File: src/rtl/hidden_cpu_sequencer.sv
// Buffers a short program of instruction words and replays it for a programmed number of passes.
// Optional HIDDENCPU_SEQ_STEP_EN adds a step_i input that gates each issued word.
module hidden_cpu_sequencer #(
    parameter int DEPTH = 16,
    parameter int IW    = 6
) (
    input  logic                     clk,
    input  logic                     rst,
    input  logic                     clear_i,
    input  logic                     load_valid_i,
    input  logic [IW-1:0]            load_data_i,
    output logic                     load_ready_o,
    input  logic                     start_i,
    input  logic [7:0]               loop_count_i,
    input  logic                     halt_i,
`ifdef HIDDENCPU_SEQ_STEP_EN
    input  logic                     step_i,
`endif
    output logic [IW-1:0]            instr_out_o,
    output logic                     instr_valid_o,
    output logic                     busy_o,
    output logic                     done_o,
    output logic [$clog2(DEPTH):0]   prog_len_o
);

    localparam int AW = $clog2(DEPTH);

    typedef enum logic [1:0] {IDLE, RUN, DONE} state_e;

    state_e          state_q;
    logic [AW:0]     prog_len_q;
    logic [AW-1:0]   rd_ptr_q;
    logic [7:0]      pass_cnt_q;
    logic [7:0]      loop_q;
    logic [IW-1:0]   out_q;
    logic            valid_q;
    logic            busy_q;
    logic            done_q;
    logic [IW-1:0]   mem_q [DEPTH];

    logic            load_fire;
    logic            issue_en;
    logic            last_word;
    logic            last_pass;
    logic [AW-1:0]   rd_ptr_d;
    logic [AW:0]     prog_len_d;

`ifdef HIDDENCPU_SEQ_STEP_EN
    assign issue_en = step_i;
`else
    assign issue_en = 1'b1;
`endif

    assign load_ready_o = (state_q == IDLE) && (prog_len_q < (AW+1)'(DEPTH)) && !clear_i;
    assign load_fire    = load_valid_i && load_ready_o;
    assign prog_len_d   = load_fire ? prog_len_q + (AW+1)'(1) : prog_len_q;

    // out_q always holds buf[rd_ptr_q]; a word is consumed on each edge where it is issued.
    assign last_word = ({1'b0, rd_ptr_q} == prog_len_q - (AW+1)'(1));
    assign last_pass = (loop_q != 8'd0) && (pass_cnt_q + 8'd1 == loop_q);
    assign rd_ptr_d  = last_word ? '0 : rd_ptr_q + AW'(1);

    // NOTE: the program buffer is plain storage with no reset; prog_len_q alone marks valid entries.
    always_ff @(posedge clk) begin
        if (load_fire) begin
            mem_q[prog_len_q[AW-1:0]] <= load_data_i;
        end
    end

    always_ff @(posedge clk or posedge rst) begin
        if (rst) begin
            state_q    <= IDLE;
            prog_len_q <= '0;
            rd_ptr_q   <= '0;
            pass_cnt_q <= '0;
            loop_q     <= '0;
            out_q      <= '0;
            valid_q    <= 1'b0;
            busy_q     <= 1'b0;
            done_q     <= 1'b0;
        end else begin
            case (state_q)
                IDLE: begin
                    done_q <= 1'b0;
                    if (clear_i) begin
                        prog_len_q <= '0;
                    end else begin
                        prog_len_q <= prog_len_d;
                        // A word loaded alongside start lands behind buf[0], so it joins this run.
                        if (start_i && prog_len_q != '0) begin
                            state_q    <= RUN;
                            rd_ptr_q   <= '0;
                            pass_cnt_q <= '0;
                            loop_q     <= loop_count_i;
                            out_q      <= mem_q[0];
                            valid_q    <= 1'b1;
                            busy_q     <= 1'b1;
                        end
                    end
                end
                RUN: begin
                    if (halt_i) begin
                        state_q <= IDLE;
                        out_q   <= '0;
                        valid_q <= 1'b0;
                        busy_q  <= 1'b0;
                    end else if (issue_en) begin
                        if (last_word && last_pass) begin
                            state_q <= DONE;
                            out_q   <= '0;
                            valid_q <= 1'b0;
                            done_q  <= 1'b1;
                        end else begin
                            rd_ptr_q <= rd_ptr_d;
                            out_q    <= mem_q[rd_ptr_d];
                            if (last_word) begin
                                pass_cnt_q <= pass_cnt_q + 8'd1;
                            end
                        end
                    end
                end
                DONE: begin
                    state_q <= IDLE;
                    done_q  <= 1'b0;
                    busy_q  <= 1'b0;
                end
                default: begin
                    state_q <= IDLE;
                    valid_q <= 1'b0;
                    busy_q  <= 1'b0;
                    done_q  <= 1'b0;
                end
            endcase
        end
    end

    assign instr_valid_o = valid_q && issue_en;
    assign instr_out_o   = issue_en ? out_q : '0;
    assign busy_o        = busy_q;
    assign done_o        = done_q;
    assign prog_len_o    = prog_len_q;

endmodule

File: config.mk
export PLATFORM = asap7
export DESIGN_NAME = hidden_cpu_sequencer
export DESIGN_NICKNAME = d
export VERILOG_FILES = /design/src/rtl/hidden_cpu_sequencer.sv
export SDC_FILE = /design/constraint.sdc
export NUM_CORES = 1
export LEC_CHECK = 0
export BUFFER_PORTS_ARGS = -buffer_cell BUFx2_ASAP7_75t_R
export CAP_MARGIN = 20
export CORE_MARGIN = 1.5
export CORE_UTILIZATION = 30
export CORNER = TC
export DETAILED_ROUTE_END_ITERATION = 6
export PLACE_DENSITY = 0.51
export SYNTH_ARGS = -nofsm -noshare
export SYNTH_HDL_FRONTEND = slang
export SYNTH_SLANG_ARGS = --single-unit
File: constraint.sdc
# times in ps, capacitances in fF
create_clock -name clk -period 520 [get_ports clk]
set_clock_uncertainty 20 [all_clocks]
set_input_delay 0 -clock clk [delete_from_list [all_inputs] [get_ports clk]]
set_output_delay 0 -clock clk [all_outputs]
set_load 5 [all_outputs]
# Word-level counts from Yosys, hierarchy flattened
# Memory sizes are Yosys's and may differ from the RTL's.
# Cells that the tools add are included.
classes:
  addsub: 4
  order_cmp: 1
  n_eq_ne: 12
  muxes: 36
  n_bitwise: 2
  n_reduce_logical: 21
ops:
  columns: ["cell", "count"]
  rows:
  - ["8-bit 2-to-1 mux", 5]
  - ["6-bit 2-to-1 mux", 4]
  - ["4-bit 2-to-1 mux", 5]
  - ["8-bit case mux with 2 select lines", 1]
  - ["2-bit != test, second input constant", 6]
  - ["6-bit case mux with 2 select lines", 1]
  - ["3-bit AND reduction", 4]
  - ["1-bit 2-to-1 mux", 10]
  - ["5-bit 2-to-1 mux", 2]
  - ["8-bit by 1-bit adder with 8-bit output, second input constant", 1]
  - ["8-bit equality test", 1]
  - ["2-bit 2-to-1 mux", 4]
  - ["4-bit case mux with 2 select lines", 1]
  - ["8-bit nonzero test", 1]
  - ["1-bit logical AND", 6]
  - ["6-bit AND reduction", 1]
  - ["5-bit by 1-bit adder with 5-bit output, second input constant", 1]
  - ["4-bit by 5-bit equality test with 1-bit output", 1]
  - ["5-bit < comparator, second input constant", 1]
  - ["5-bit AND reduction", 1]
  - ["5-bit nonzero test", 1]
  - ["5-bit by 1-bit subtractor with 5-bit output, second input constant", 1]
  - ["4-bit by 1-bit adder with 4-bit output, second input constant", 1]
  - ["2-bit case mux with 2 select lines", 1]
  - ["12 further kinds", 15]
totals:
  ff_bits: 36
  ramBits: 96
  in_bits: 20
  out_inout_bits: 15
  elab_cells: 86
  memories: 1
mem_list:
  columns: ["name", "words", "word_bits", "rd", "rd_clocked_by_memory_dff", "write_ports", "line_no", "text"]
  rows:
  - ["mem_q", 16, 6, 2, 0, 1, "39", "logic [IW-1:0] mem_q [DEPTH];"]

# Logic depth before layout (Yosys ltp)
# Gate-level depths: netlist of the first run.
depth:
  ltp_word: 7
  ltp_mapped: 11
  depth_no_buf: 7

# Worst setup path before layout of the first run
# Ideal clock, no wire load.
synth_timing:
  kind: "register -> register"
  from: "reg prog_len_q[0] (netlist: prog_len_o[0])"
  to: "reg out_q[0]"
  setup_ps: 26.8
  t_arrival_ps: 352.3
  required_time_ps: 473.2
  setup_slack_ps: 120.9
  path_stages_with_launch: 11
  n_path_buf: 3
  period_less_slack_ps: 399.1
  path_cell_list: "DFFASRHQNx1 -> BUFx3 -> AND3x1 -> XOR2x2 -> AND2x2 -> AO221x1 -> BUFx3 -> BUFx3 -> AO221x1 -> AO32x1 -> OAI22x1"
synth_between:
  elab_chain_cells: 7
  word_cells_on_any_way: 12
  cone_classes: "add/sub (1); eq/ne (2); mux (4); reduce/logical (4); memory (1)"
synth_rtl:
  columns: ["item", "line_no", "text"]
  rows:
  - ["from (decl)", "31", "logic [AW:0] prog_len_q;"]
  - ["from (signal assigned)", "88", "prog_len_q <= prog_len_d;"]
  - ["5-bit by 1-bit subtractor with 5-bit output", "59", "assign last_word = ({1'b0, rd_ptr_q} == prog_len_q - (AW+1)'(1));"]
  - ["4-bit by 5-bit equality test with 1-bit output", "59", null]
  - ["4-bit 2-to-1 mux", "61", "assign rd_ptr_d = last_word ? '0 : rd_ptr_q + AW'(1);"]
  - ["memory read 16 x 6 bit", null, null]
  - ["6-bit 2-to-1 mux", "108", "if (last_word && last_pass) begin"]
  - ["6-bit 2-to-1 mux", "102", "if (halt_i) begin"]
  - ["6-bit case mux with 2 select lines", "82", "case (state_q)"]
  - ["to (signal assigned)", "95", "out_q <= mem_q[0];"]
  - ["to (signal assigned)", "115", "out_q <= mem_q[rd_ptr_d];"]
  - ["to (decl)", "35", "logic [IW-1:0] out_q;"]
# Several ways; a longest one is shown, not always the timed one.
# A chain may end at the register's enable or synchronous reset.

# Worst setup path in the final report of the first run
layout_timing:
  from: "reg prog_len_q[0] (netlist: prog_len_o[0])"
  to: "reg pass_cnt_q[4]"
layout_between:
  elab_chain_cells: 5
  word_cells_on_any_way: 9
  cone_classes: "add/sub (1); eq/ne (4); reduce/logical (4)"
layout_rtl:
  columns: ["item", "line_no", "text"]
  rows:
  - ["5-bit by 1-bit subtractor with 5-bit output", "59", null]
  - ["4-bit by 5-bit equality test with 1-bit output", "59", null]
  - ["1-bit logical AND", "108", null]
  - ["2-bit != test (no line)", null, null]
  - ["6-bit AND reduction (no line) *", null, null]
  - ["to (signal assigned)", "117", "pass_cnt_q <= pass_cnt_q + 8'd1;"]
  - ["to (decl)", "33", "logic [7:0] pass_cnt_q;"]
# Mark *: on every way between the ends. The rest lies on a longest branch, timed or not.

==> metrics, run 1 <==
outcome completed; synth warn 1; Initial Utilization 30.3%; min Tclk post-route 462 ps; Clock Sinks 132; crit path max fanout 16; clock share of power 21.8%; Max-Cap Viols 0; Hold Crit Class input port to register; Critical Path Most Common Cell AO32x1; M3 WL 1.29 mm; Post-DP HPWL 1.75 mm; Die Y approximately 22 um; ANT nets after route 0; Worst-Margin Slew roughly 190 ps; worst skew pair latency around 87 ps; CTS tree done; Filler Cells Inserted 1697; GR Overflow Total 0; Synth top area share between 20% and 30%; Setup violations, final 0; Post-Syn Instances 799; Syn Std Cell Area 109 um2; Worst setup EP type register; final hold viol count 0; Via density 7.25; pre-CTS setup slack ~66 ps; Flop pwr share 30.8%; Placed Cells 953; CTS buffer count 17; Detailed Routing Iterations Pass 1 4; startpoint types register; DR top layer M5; CP Class register to register; gr usage total 6.60%; Sw Ratio 38.7%; Vias slightly below 8000; final hold slack 2.49 ps; post-route M2 wirelength 1.17 mm; critical-path cell list XOR2x1 > OA31x2 > AO32x1 > NAND3x1 > AND2x4 > NOR3x2 > AO32x1; Pleak 104 nW; Die ar. 487 um2; upper clock frequency limit 2160 MHz; switching pwr 552 uW; syn_area_per_cell approximately 0.14 um2; DIE WIDTH 22.1 um; CTS resizes 0; logic gate share of total power 47.5%; sequential share of the synthesized area 38.2%; slowest cell on the critical path DFFASRHQNx1; Post-Route WL 2.62 mm; Sum Neg Setup Slack 0 ps; non-filler cells, final 1087; largest net degree at the start of global routing 56; vias in the first global route approximately 7100; Async SR Flop Fraction 27.3%; H-tree Lvls 4; synth unique cells 44; final worst setup slack 58.0 ps; Iteration-0 DRC Markers 210; Area contributors post-synth DFFHQNx1, DFFASRHQNx1, AO21x1; period utilization 88.8%; #FFs+latches synth roughly 130; core area 359 um2; NumNets Final between 900 and 1000; Rows 70; unrepaired setup endpoints after global routing no; Final Slew Violations 0; Max Root-Sink Buffers 2; Top Ports 35; CP max stage delay 102 ps; power per cell area between 10000 and 15000 mW/mm2; Slew HR between 40% and 50%; Synth area leader DFFHQNx1; IO buf count 34; gpl congestion 0.563; Max VDD drop 0.00277 V; synthesis-to-layout area growth 14.8%; Top FF cell, synth DFFHQNx1; commonest non-fill, non-tap cell in the layout BUFx2; Ant. Diodes 0; global-route wire length before repair 4.03 mm; layout cell share with drive strength beyond 1 37.2%; DRC 0; most frequent cells in the layout BUFx2, DFFHQNx1, AO21x1; wire per inst 2.41 um; critical path data arrival time 520 ps; CTS root buf BUFx4; WL M4 126 um; Internal 874 uW; WP data required 578 ps; Reg clk slew, reported paths 16 ps
## flip-flops by register name, indices dropped and copies added (netlist names), 2 cells and up
name / count
out_q: 6
state_q: 2
loop_q: 8
mem_q: 96
rd_ptr_q: 4
prog_len_o: 5
pass_cnt_q: 8
## power by group through the flow
stage,registers (mW),logic [mW],clock network [mW]
floorplan,0.430,0.596,0
global placement,0.448,0.651,0
detailed placement,0.446,0.649,0
CTS,0.439,0.676,0.315
global route,0.442,0.706,0.325
finish,0.439,0.677,0.311
## cell type report
| type | count | area (um2) | area share [%] |
|---|---|---|---|
| repair buffers | 149 | 11.1 | 8.83 |
| well taps | 140 | 4.08 | 3.26 |
| clock inverters | 10 | 0.860 | 0.687 |
| tie cells | 36 | 1.57 | 1.26 |
| multi-input cells | 551 | 59.6 | 47.6 |
| flip-flops and latches | 132 | 41.6 | 33.3 |
| clock buffers | 22 | 4.27 | 3.41 |
| inverters | 47 | 2.07 | 1.65 |
## metrics by stage
step	util [%]	power, mW	cell area [um2]
finish	34.8	1.43	125
global route	34.8	1.47	125
CTS	34.8	1.43	125
detailed placement	31.3	1.10	113
global placement	31.3	1.10	113
floorplan	-	1.03	111
## cell usage after synthesis (9+ instances only)
cell type	instances
OA31x2	15
OA211x2	12
OR2x2	23
AND4x1	9
NAND2x1	61
AO21x1	78
AND2x2	39
XNOR2x2	9
NOR2x1	73
BUFx2	54
INVx1	46
DFFHQNx1	96
AO221x1	14
AOI21x1	15
OAI21x1	25
OA21x2	51
AO32x1	27
OR4x1	14
DFFASRHQNx1	36
AND3x1	25
## worst paths after layout
kind / from / slack [ps] / to / depth (start not counted)
max: prog_len_o[0]$_DFFE_PP0P_ / 58 / pass_cnt_q[4]$_DFFE_PP0P_ / 7
min: load_data_i[4] / 2 / mem_q[0][4]$_DFFE_PP_ / 5
max reg2reg: prog_len_o[0]$_DFFE_PP0P_ / 58 / pass_cnt_q[4]$_DFFE_PP0P_ / 7
min reg2reg: pass_cnt_q[3]$_DFFE_PP0P_ / 41 / pass_cnt_q[3]$_DFFE_PP0P_ / 1
max in group asynchronous: rst / 423 / out_q[1]$_DFFE_PP0P_ / 7
min in group asynchronous: rst / 10 / prog_len_o[1]$_DFFE_PP0P_ / 7
## cell families (layout without fill, tap and decap cells)
group	after synthesis	in the layout	synth area share, %
other	1	36	0.0401
DFF	132	132	38.2
buffers and inverters	115	228	7.09
and+or+nand+nor	267	267	22.8
xor gates and xnor gates	18	18	2.67
AOI/OAI and AO/OA	266	266	29.2
## layer usage
layer	up-vias	GRT usage, %
M1	3039	-
M2	4507	15.9
M3	289	13.3
M4	48	1.63
M5	0	1.25
M6	0	0
M7	-	0
## worst max-delay path: cells and delay by family, from the launching register on
family,cells,cell delay (ps)
AO/OA/AOI/OAI,3,148
flip-flops,1,102
AND/OR/NAND/NOR,3,135
XOR/XNOR,1,43
## timing repair
action                                 in CTS  in global routing
setup endpoints to repair                   0                  0
hold buffers                              102                  0
setup buffers                               0                  0
endpoints found under the hold margin     161                  0
Note: power is estimated with default switching activity, not from simulation.
==> run 2, diff against run 1 <==
--- a/config.mk
+++ b/config.mk
@@ -7,11 +7,13 @@
 export LEC_CHECK = 0
 export BUFFER_PORTS_ARGS = -buffer_cell BUFx2_ASAP7_75t_R
 export CAP_MARGIN = 20
+export CORE_ASPECT_RATIO = 1.75
 export CORE_MARGIN = 1.5
 export CORE_UTILIZATION = 30
 export CORNER = TC
 export DETAILED_ROUTE_END_ITERATION = 6
-export PLACE_DENSITY = 0.51
+export MAX_ROUTING_LAYER = M5
+export PLACE_DENSITY = 0.45
 export SYNTH_ARGS = -nofsm -noshare
 export SYNTH_HDL_FRONTEND = slang
 export SYNTH_SLANG_ARGS = --single-unit
==> run 2 against run 1 <==
Net effect: clock power rose by 32%; final area grew 1.7%; sequential share of layout area is 0.56 points lower; global-route usage increased by 2.8 points; core utilization increased by 0.84 points; power rose by 8.4%; sequential power about the same; maximum frequency shrank 0.99%; worst hold slack better by 2.5 ps; non-clock buffer count down 15; sequential cell count unchanged; clock-buffer cell count increased by 3; largest cell class unchanged; largest power group unchanged.
==> metrics, run 2 (synthesis results as in run 1) <==
Pleak 106 nW; post-route M2 wirelength 1.04 mm; Worst Reg2Reg Path Length in Cells 7; worst skew pair latency about 80 ps; Setup violations, final 0; crit path max fanout 16; power per cell area 12100 mW/mm2; Die Y 28.2 um; final worst setup slack between 50 and 60 ps; Worst-Margin Slew around 180 ps; outcome completed; WP data required 569 ps; Detailed Routing Iterations Pass 1 4; area of the multi-input gates 59.6 um2; M3 WL 1.66 mm; upper clock frequency limit around 2100 MHz; Hold Crit Class input port to register; max reg flops 96; DIE WIDTH 17.4 um; worst hold start halt_i; synthesis-to-layout area growth 16.8%; Final Slew Violations 0; Sum Neg Setup Slack 0 ps; pre-CTS setup slack 66.2 ps; Clock Sinks 132; IO buf count 34; min Tclk post-route 467 ps; H-tree Lvls 4; WL M4 ~110 um; most frequent cells in the layout BUFx2, DFFHQNx1, AO21x1; CTS root buf BUFx8; largest net degree at the start of global routing 37; R2R Setup Slk between 50 and 60 ps; Filler Cells Inserted 1707; DRC 0; Worst setup EP type register; core area ~360 um2; Post-Route WL 2.87 mm; Max-Cap Viols 0; final hold viol count 0; CTS resizes 0; Max Root-Sink Buffers 2; Sequential cell area ~42 um2; commonest non-fill, non-tap cell in the layout BUFx2; Die ar. 491 um2; period utilization 89.7%; Hold Path End state_q[1]$_DFFE_PP0P_; gr usage total 9.35%; CTS tree done; vias in the first global route 7090; Ant. Diodes 0; Slew HR a little over two fifths; worst hold path depth 7; Via density roughly 6.9; global-route wire length before repair about 4.3 mm; Initial Utilization a little under a third; wire per inst 2.58 um; Vias approximately 7700; FF-to-FF Start prog_len_o[0]$_DFFE_PP0P_; NumNets Final 939; ANT nets after route 0; unrepaired setup endpoints after global routing no; Reg clk slew, reported paths 12 ps; critical path data arrival time ~520 ps; Critical R2R Capture pass_cnt_q[4]$_DFFE_PP0P_; CTS buffer count 17; Post-DP HPWL 2.05 mm; Rows 92; CP Class register to register; Top Ports 35; gpl congestion 0.611; startpoint types register; Iteration-0 DRC Markers 121; utilization after layout 35.7%; final hold slack 5.03 ps; layout cell share with drive strength beyond 1 36.2%; Max VDD drop 0.00426 V; GR Overflow Total 0; Pwr Total 1.55 mW
[run 2: cell types whose count changed in the layout (fill, tap and decap cells not counted), sizes merged]
cell  previous run  this run
INV             57        53
BUF            171       159
[run 2: cell type report]
cell class / count / share of cell area (%)
clock buffers: 25 / 5.11
well taps: 184 / 4.21
clock inverters: 6 / 0.389
multi-input cells: 551 / 46.8
repair buffers: 134 / 7.89
flip-flops and latches: 132 / 32.7
tie cells: 36 / 1.24
inverters: 47 / 1.64
[run 2: through the flow]
stage	instances	cell area, um2
after floorplan	834	111
final	1115	127
after global placement	999	114
after global routing	1115	127
after CTS	1115	127
after detailed placement	999	114
[run 2: critical path, cell delays in order (launching register included)]
cell         delay [ps]
DFFASRHQNx1          94
XOR2x1               41
OA31x2               52
AO32x1               61
NAND3x1              70
AND2x4               45
NOR3x2               26
AO32x1               38
[run 2: timing repair]
item / CTS / global route
hold buffers: 85 / 0
hold endpoints to repair: 160 / 0
setup buffers: 0 / 0
[run 2: where the power goes]
part,total (mW),switching (mW),internal (mW)
Combinational,0.695,0.375,0.320
Clock,0.410,0.145,0.265
Sequential,0.441,0.0617,0.380
Total,1.55,0.582,0.965
[run 2: metal layers]
| layer | track usage [%] | vias to the layer above | part of all wire (%) |
|---|---|---|---|
| M7 | - | - | 0 |
| M3 | 17.1 | 235 | 58 |
| M5 | 1.88 | 0 | 1.9 |
| M1 | - | 3010 | - |
| M4 | 1.32 | 41 | 3.9 |
| M2 | 14.0 | 4418 | 36 |
| M6 | - | 0 | 0 |
[run 2: worst max-delay path by stage]
stage	from	end	slack, ps	cells past startpoint
3_5_place_dp	prog_len_o[0]$_DFFE_PP0P_	pass_cnt_q[4]$_DFFE_PP0P_	66	7
5_1_grt	prog_len_o[0]$_DFFE_PP0P_	pass_cnt_q[4]$_DFFE_PP0P_	42	7
4_1_cts	prog_len_o[0]$_DFFE_PP0P_	pass_cnt_q[4]$_DFFE_PP0P_	59	7
3_3_place_gp	prog_len_o[0]$_DFFE_PP0P_	pass_cnt_q[4]$_DFFE_PP0P_	70	7
2_1_floorplan	prog_len_o[0]$_DFFE_PP0P_	out_q[0]$_DFFE_PP0P_	121	10
6_report	prog_len_o[0]$_DFFE_PP0P_	pass_cnt_q[4]$_DFFE_PP0P_	53	7
==> run 3, diff against run 2 <==
==> config.mk (replaced) <==
export PLATFORM = asap7
export DESIGN_NAME = hidden_cpu_sequencer
export DESIGN_NICKNAME = d
export VERILOG_FILES = /design/src/rtl/hidden_cpu_sequencer.sv
export SDC_FILE = /design/constraint.sdc
export NUM_CORES = 1
export LEC_CHECK = 0
export BUFFER_PORTS_ARGS = -buffer_cell BUFx4_ASAP7_75t_R
export CAP_MARGIN = 20
export CORE_ASPECT_RATIO = 1.75
export CORE_MARGIN = 1.5
export CORE_UTILIZATION = 40
export CORNER = TC
export DETAILED_ROUTE_END_ITERATION = 6
export MAX_ROUTING_LAYER = M5
export PLACE_DENSITY = 0.56
export SLEW_MARGIN = 20
export SYNTH_ARGS = -nofsm -noshare
export SYNTH_HDL_FRONTEND = slang
export SYNTH_SLANG_ARGS = --single-unit
==> run 3 against run 2 <==
Net effect: critical path depth unchanged; die area down 22%; via count fell by 0.21%; register-to-register slack about the same; non-clock buffer count shrank 5.
==> metrics, run 3 (synthesis results as in run 1) <==
placed cell area 114 um2; core area 268 um2; Die ar. 384 um2; Buf/Inv on CP 0; Pwr Total 1.53 mW; DIE WIDTH 15.5 um; Slew HR 44.3%; clock share of power 26.5%; WP data required 568 ps; Filler Cells Inserted around 1300; most frequent cells in the layout DFFHQNx1, BUFx2, AO21x1; R2R Setup Slk 53 ps; switching pwr 555 uW; critical path data arrival time slightly above 500 ps; Rows 80; Max Root-Sink Buffers 2; NumNets Final around 930; Worst Reg2Reg Path Length in Cells 7; Placed Cells 970; commonest non-fill, non-tap cell in the layout DFFHQNx1; final hold viol count 0; Post-Route WL roughly 2.6 mm; CP Class register to register; CTS resizes 0; Pleak 108 nW; logic gate share of total power 44.8%; Hold Crit Class input port to register; critical-path cell list XOR2x1 > OA31x2 > AO32x1 > NAND3x1 > AND2x4 > NOR3x2 > AO32x1; Detailed Routing Iterations Pass 1 4; CTS buffer count 17; upper clock frequency limit 2140 MHz; startpoint types register; Worst setup EP type register; power per cell area 12100 mW/mm2; FF-to-FF Start prog_len_o[0]$_DFFE_PP0P_; IO buf count 34; Post-DP HPWL between 1.5 and 2 mm; ANT nets after route 0; slowest cell on the critical path DFFASRHQNx1; Critical R2R Capture pass_cnt_q[4]$_DFFE_PP0P_; final hold slack ~1.3 ps; DRC 0; Final Slew Violations 0; Ant. Diodes 0; CP top delay family compound AO/OA/AOI/OAI gates; non-filler cells, final 1084; Setup violations, final 0; synthesis-to-layout area growth 16.7%; Die Y 24.8 um; largest net degree at the start of global routing 58; wire per inst ~2.4 um; unrepaired setup endpoints after global routing no; Post-Layout Inst Area 127 um2; Sum Neg Setup Slack 0 ps; Critical Path Most Common Cell AO32x1; vias in the first global route 7256; min Tclk post-route 467 ps; H-tree Lvls 4; Max-Cap Viols 0; Clock Sinks 132; CTS root buf BUFx8; Vias 7688; gpl congestion roughly 0.65; worst hold path depth 6; outcome completed; Iteration-0 DRC Markers between 150 and 200; global-route wire length before repair around 4.0 mm; final worst setup slack 53.0 ps; Initial Utilization 40.6%; CP max stage delay slightly above 90 ps; Max VDD drop 0.00531 V; Flop pwr share between 20% and 30%; Hold Path End valid_q$_DFFE_PP0P_; gr usage total 10.8%; layout cell share with drive strength beyond 1 35.6%; Reg clk slew, reported paths about 12 ps; worst skew pair latency between 80 and 90 ps; Sw Ratio between 30% and 40%; max reg flops 96; pre-CTS setup slack 73.3 ps; Worst-Margin Slew 178 ps; period utilization 89.8%; CTS tree done; Via density 7.09; Top Ports 35; GR Overflow Total 0; crit path max fanout 16; Internal approximately 980 uW; utilization after layout 47.4%; worst hold start start_i
run 3: cell types whose count changed in the layout (fill, tap and decap cells not counted), sizes merged:
cell | before | now
INV | 53 | 49
BUF | 159 | 156
run 3: cell type report:
type	instances	area, um2	area share, %
Multi-Input combinational cell	551	59.6	46.9
Sequential cell	132	41.6	32.7
Timing Repair Buffer	129	10.6	8.34
Clock buffer	27	6.87	5.40
Tap cell	160	4.67	3.67
Inverter	47	2.07	1.63
Tie cell	36	1.57	1.24
Clock inverter	2	0.146	0.115
run 3: how the worst max path moves through the flow:
stage                                    startpoint                        end  slack (ps)  cells after the start
after floorplan           prog_len_o[0]$_DFFE_PP0P_       out_q[0]$_DFFE_PP0P_         121                     10
after global placement    prog_len_o[0]$_DFFE_PP0P_  pass_cnt_q[4]$_DFFE_PP0P_          77                      7
after detailed placement  prog_len_o[0]$_DFFE_PP0P_  pass_cnt_q[4]$_DFFE_PP0P_          73                      7
after CTS                 prog_len_o[0]$_DFFE_PP0P_  pass_cnt_q[4]$_DFFE_PP0P_          66                      7
after global routing      prog_len_o[1]$_DFFE_PP0P_  pass_cnt_q[4]$_DFFE_PP0P_          47                      6
final                     prog_len_o[0]$_DFFE_PP0P_  pass_cnt_q[4]$_DFFE_PP0P_          53                      7
run 3: worst min-delay path, cell delays in order:
cell and delay [ps]:
BUFx4 22, INVx1 8, OR3x1 20, OR3x1 20, BUFx3 31, AOI22x1 15
run 3: power by group through the flow:
stage	Combinational (mW)	Sequential [mW]	Clock, mW
floorplan	0.596	0.430	0
global placement	0.651	0.447	0
detailed placement	0.656	0.447	0
CTS	0.682	0.441	0.411
global route	0.713	0.445	0.422
finish	0.687	0.441	0.406
run 3: routing by layer:
| layer | vias to the layer above | part of all wire (%) | GRT usage (%) | wire length (um) |
|---|---|---|---|---|
| M7 | - | 0 | - | 0 |
| M6 | 0 | 0 | - | 0 |
| M5 | 0 | 2.8 | 2.69 | 73 |
| M4 | 49 | 5.0 | 1.74 | 129 |
| M3 | 311 | 56 | 19.2 | 1470 |
| M2 | 4331 | 36 | 16.2 | 932 |
| M1 | 2997 | - | - | - |
run 3: timing repair:
item                       CTS  global route
setup buffers                0             0
hold endpoints to repair   157             1
setup endpoints to repair    0             0
hold buffers                84             1
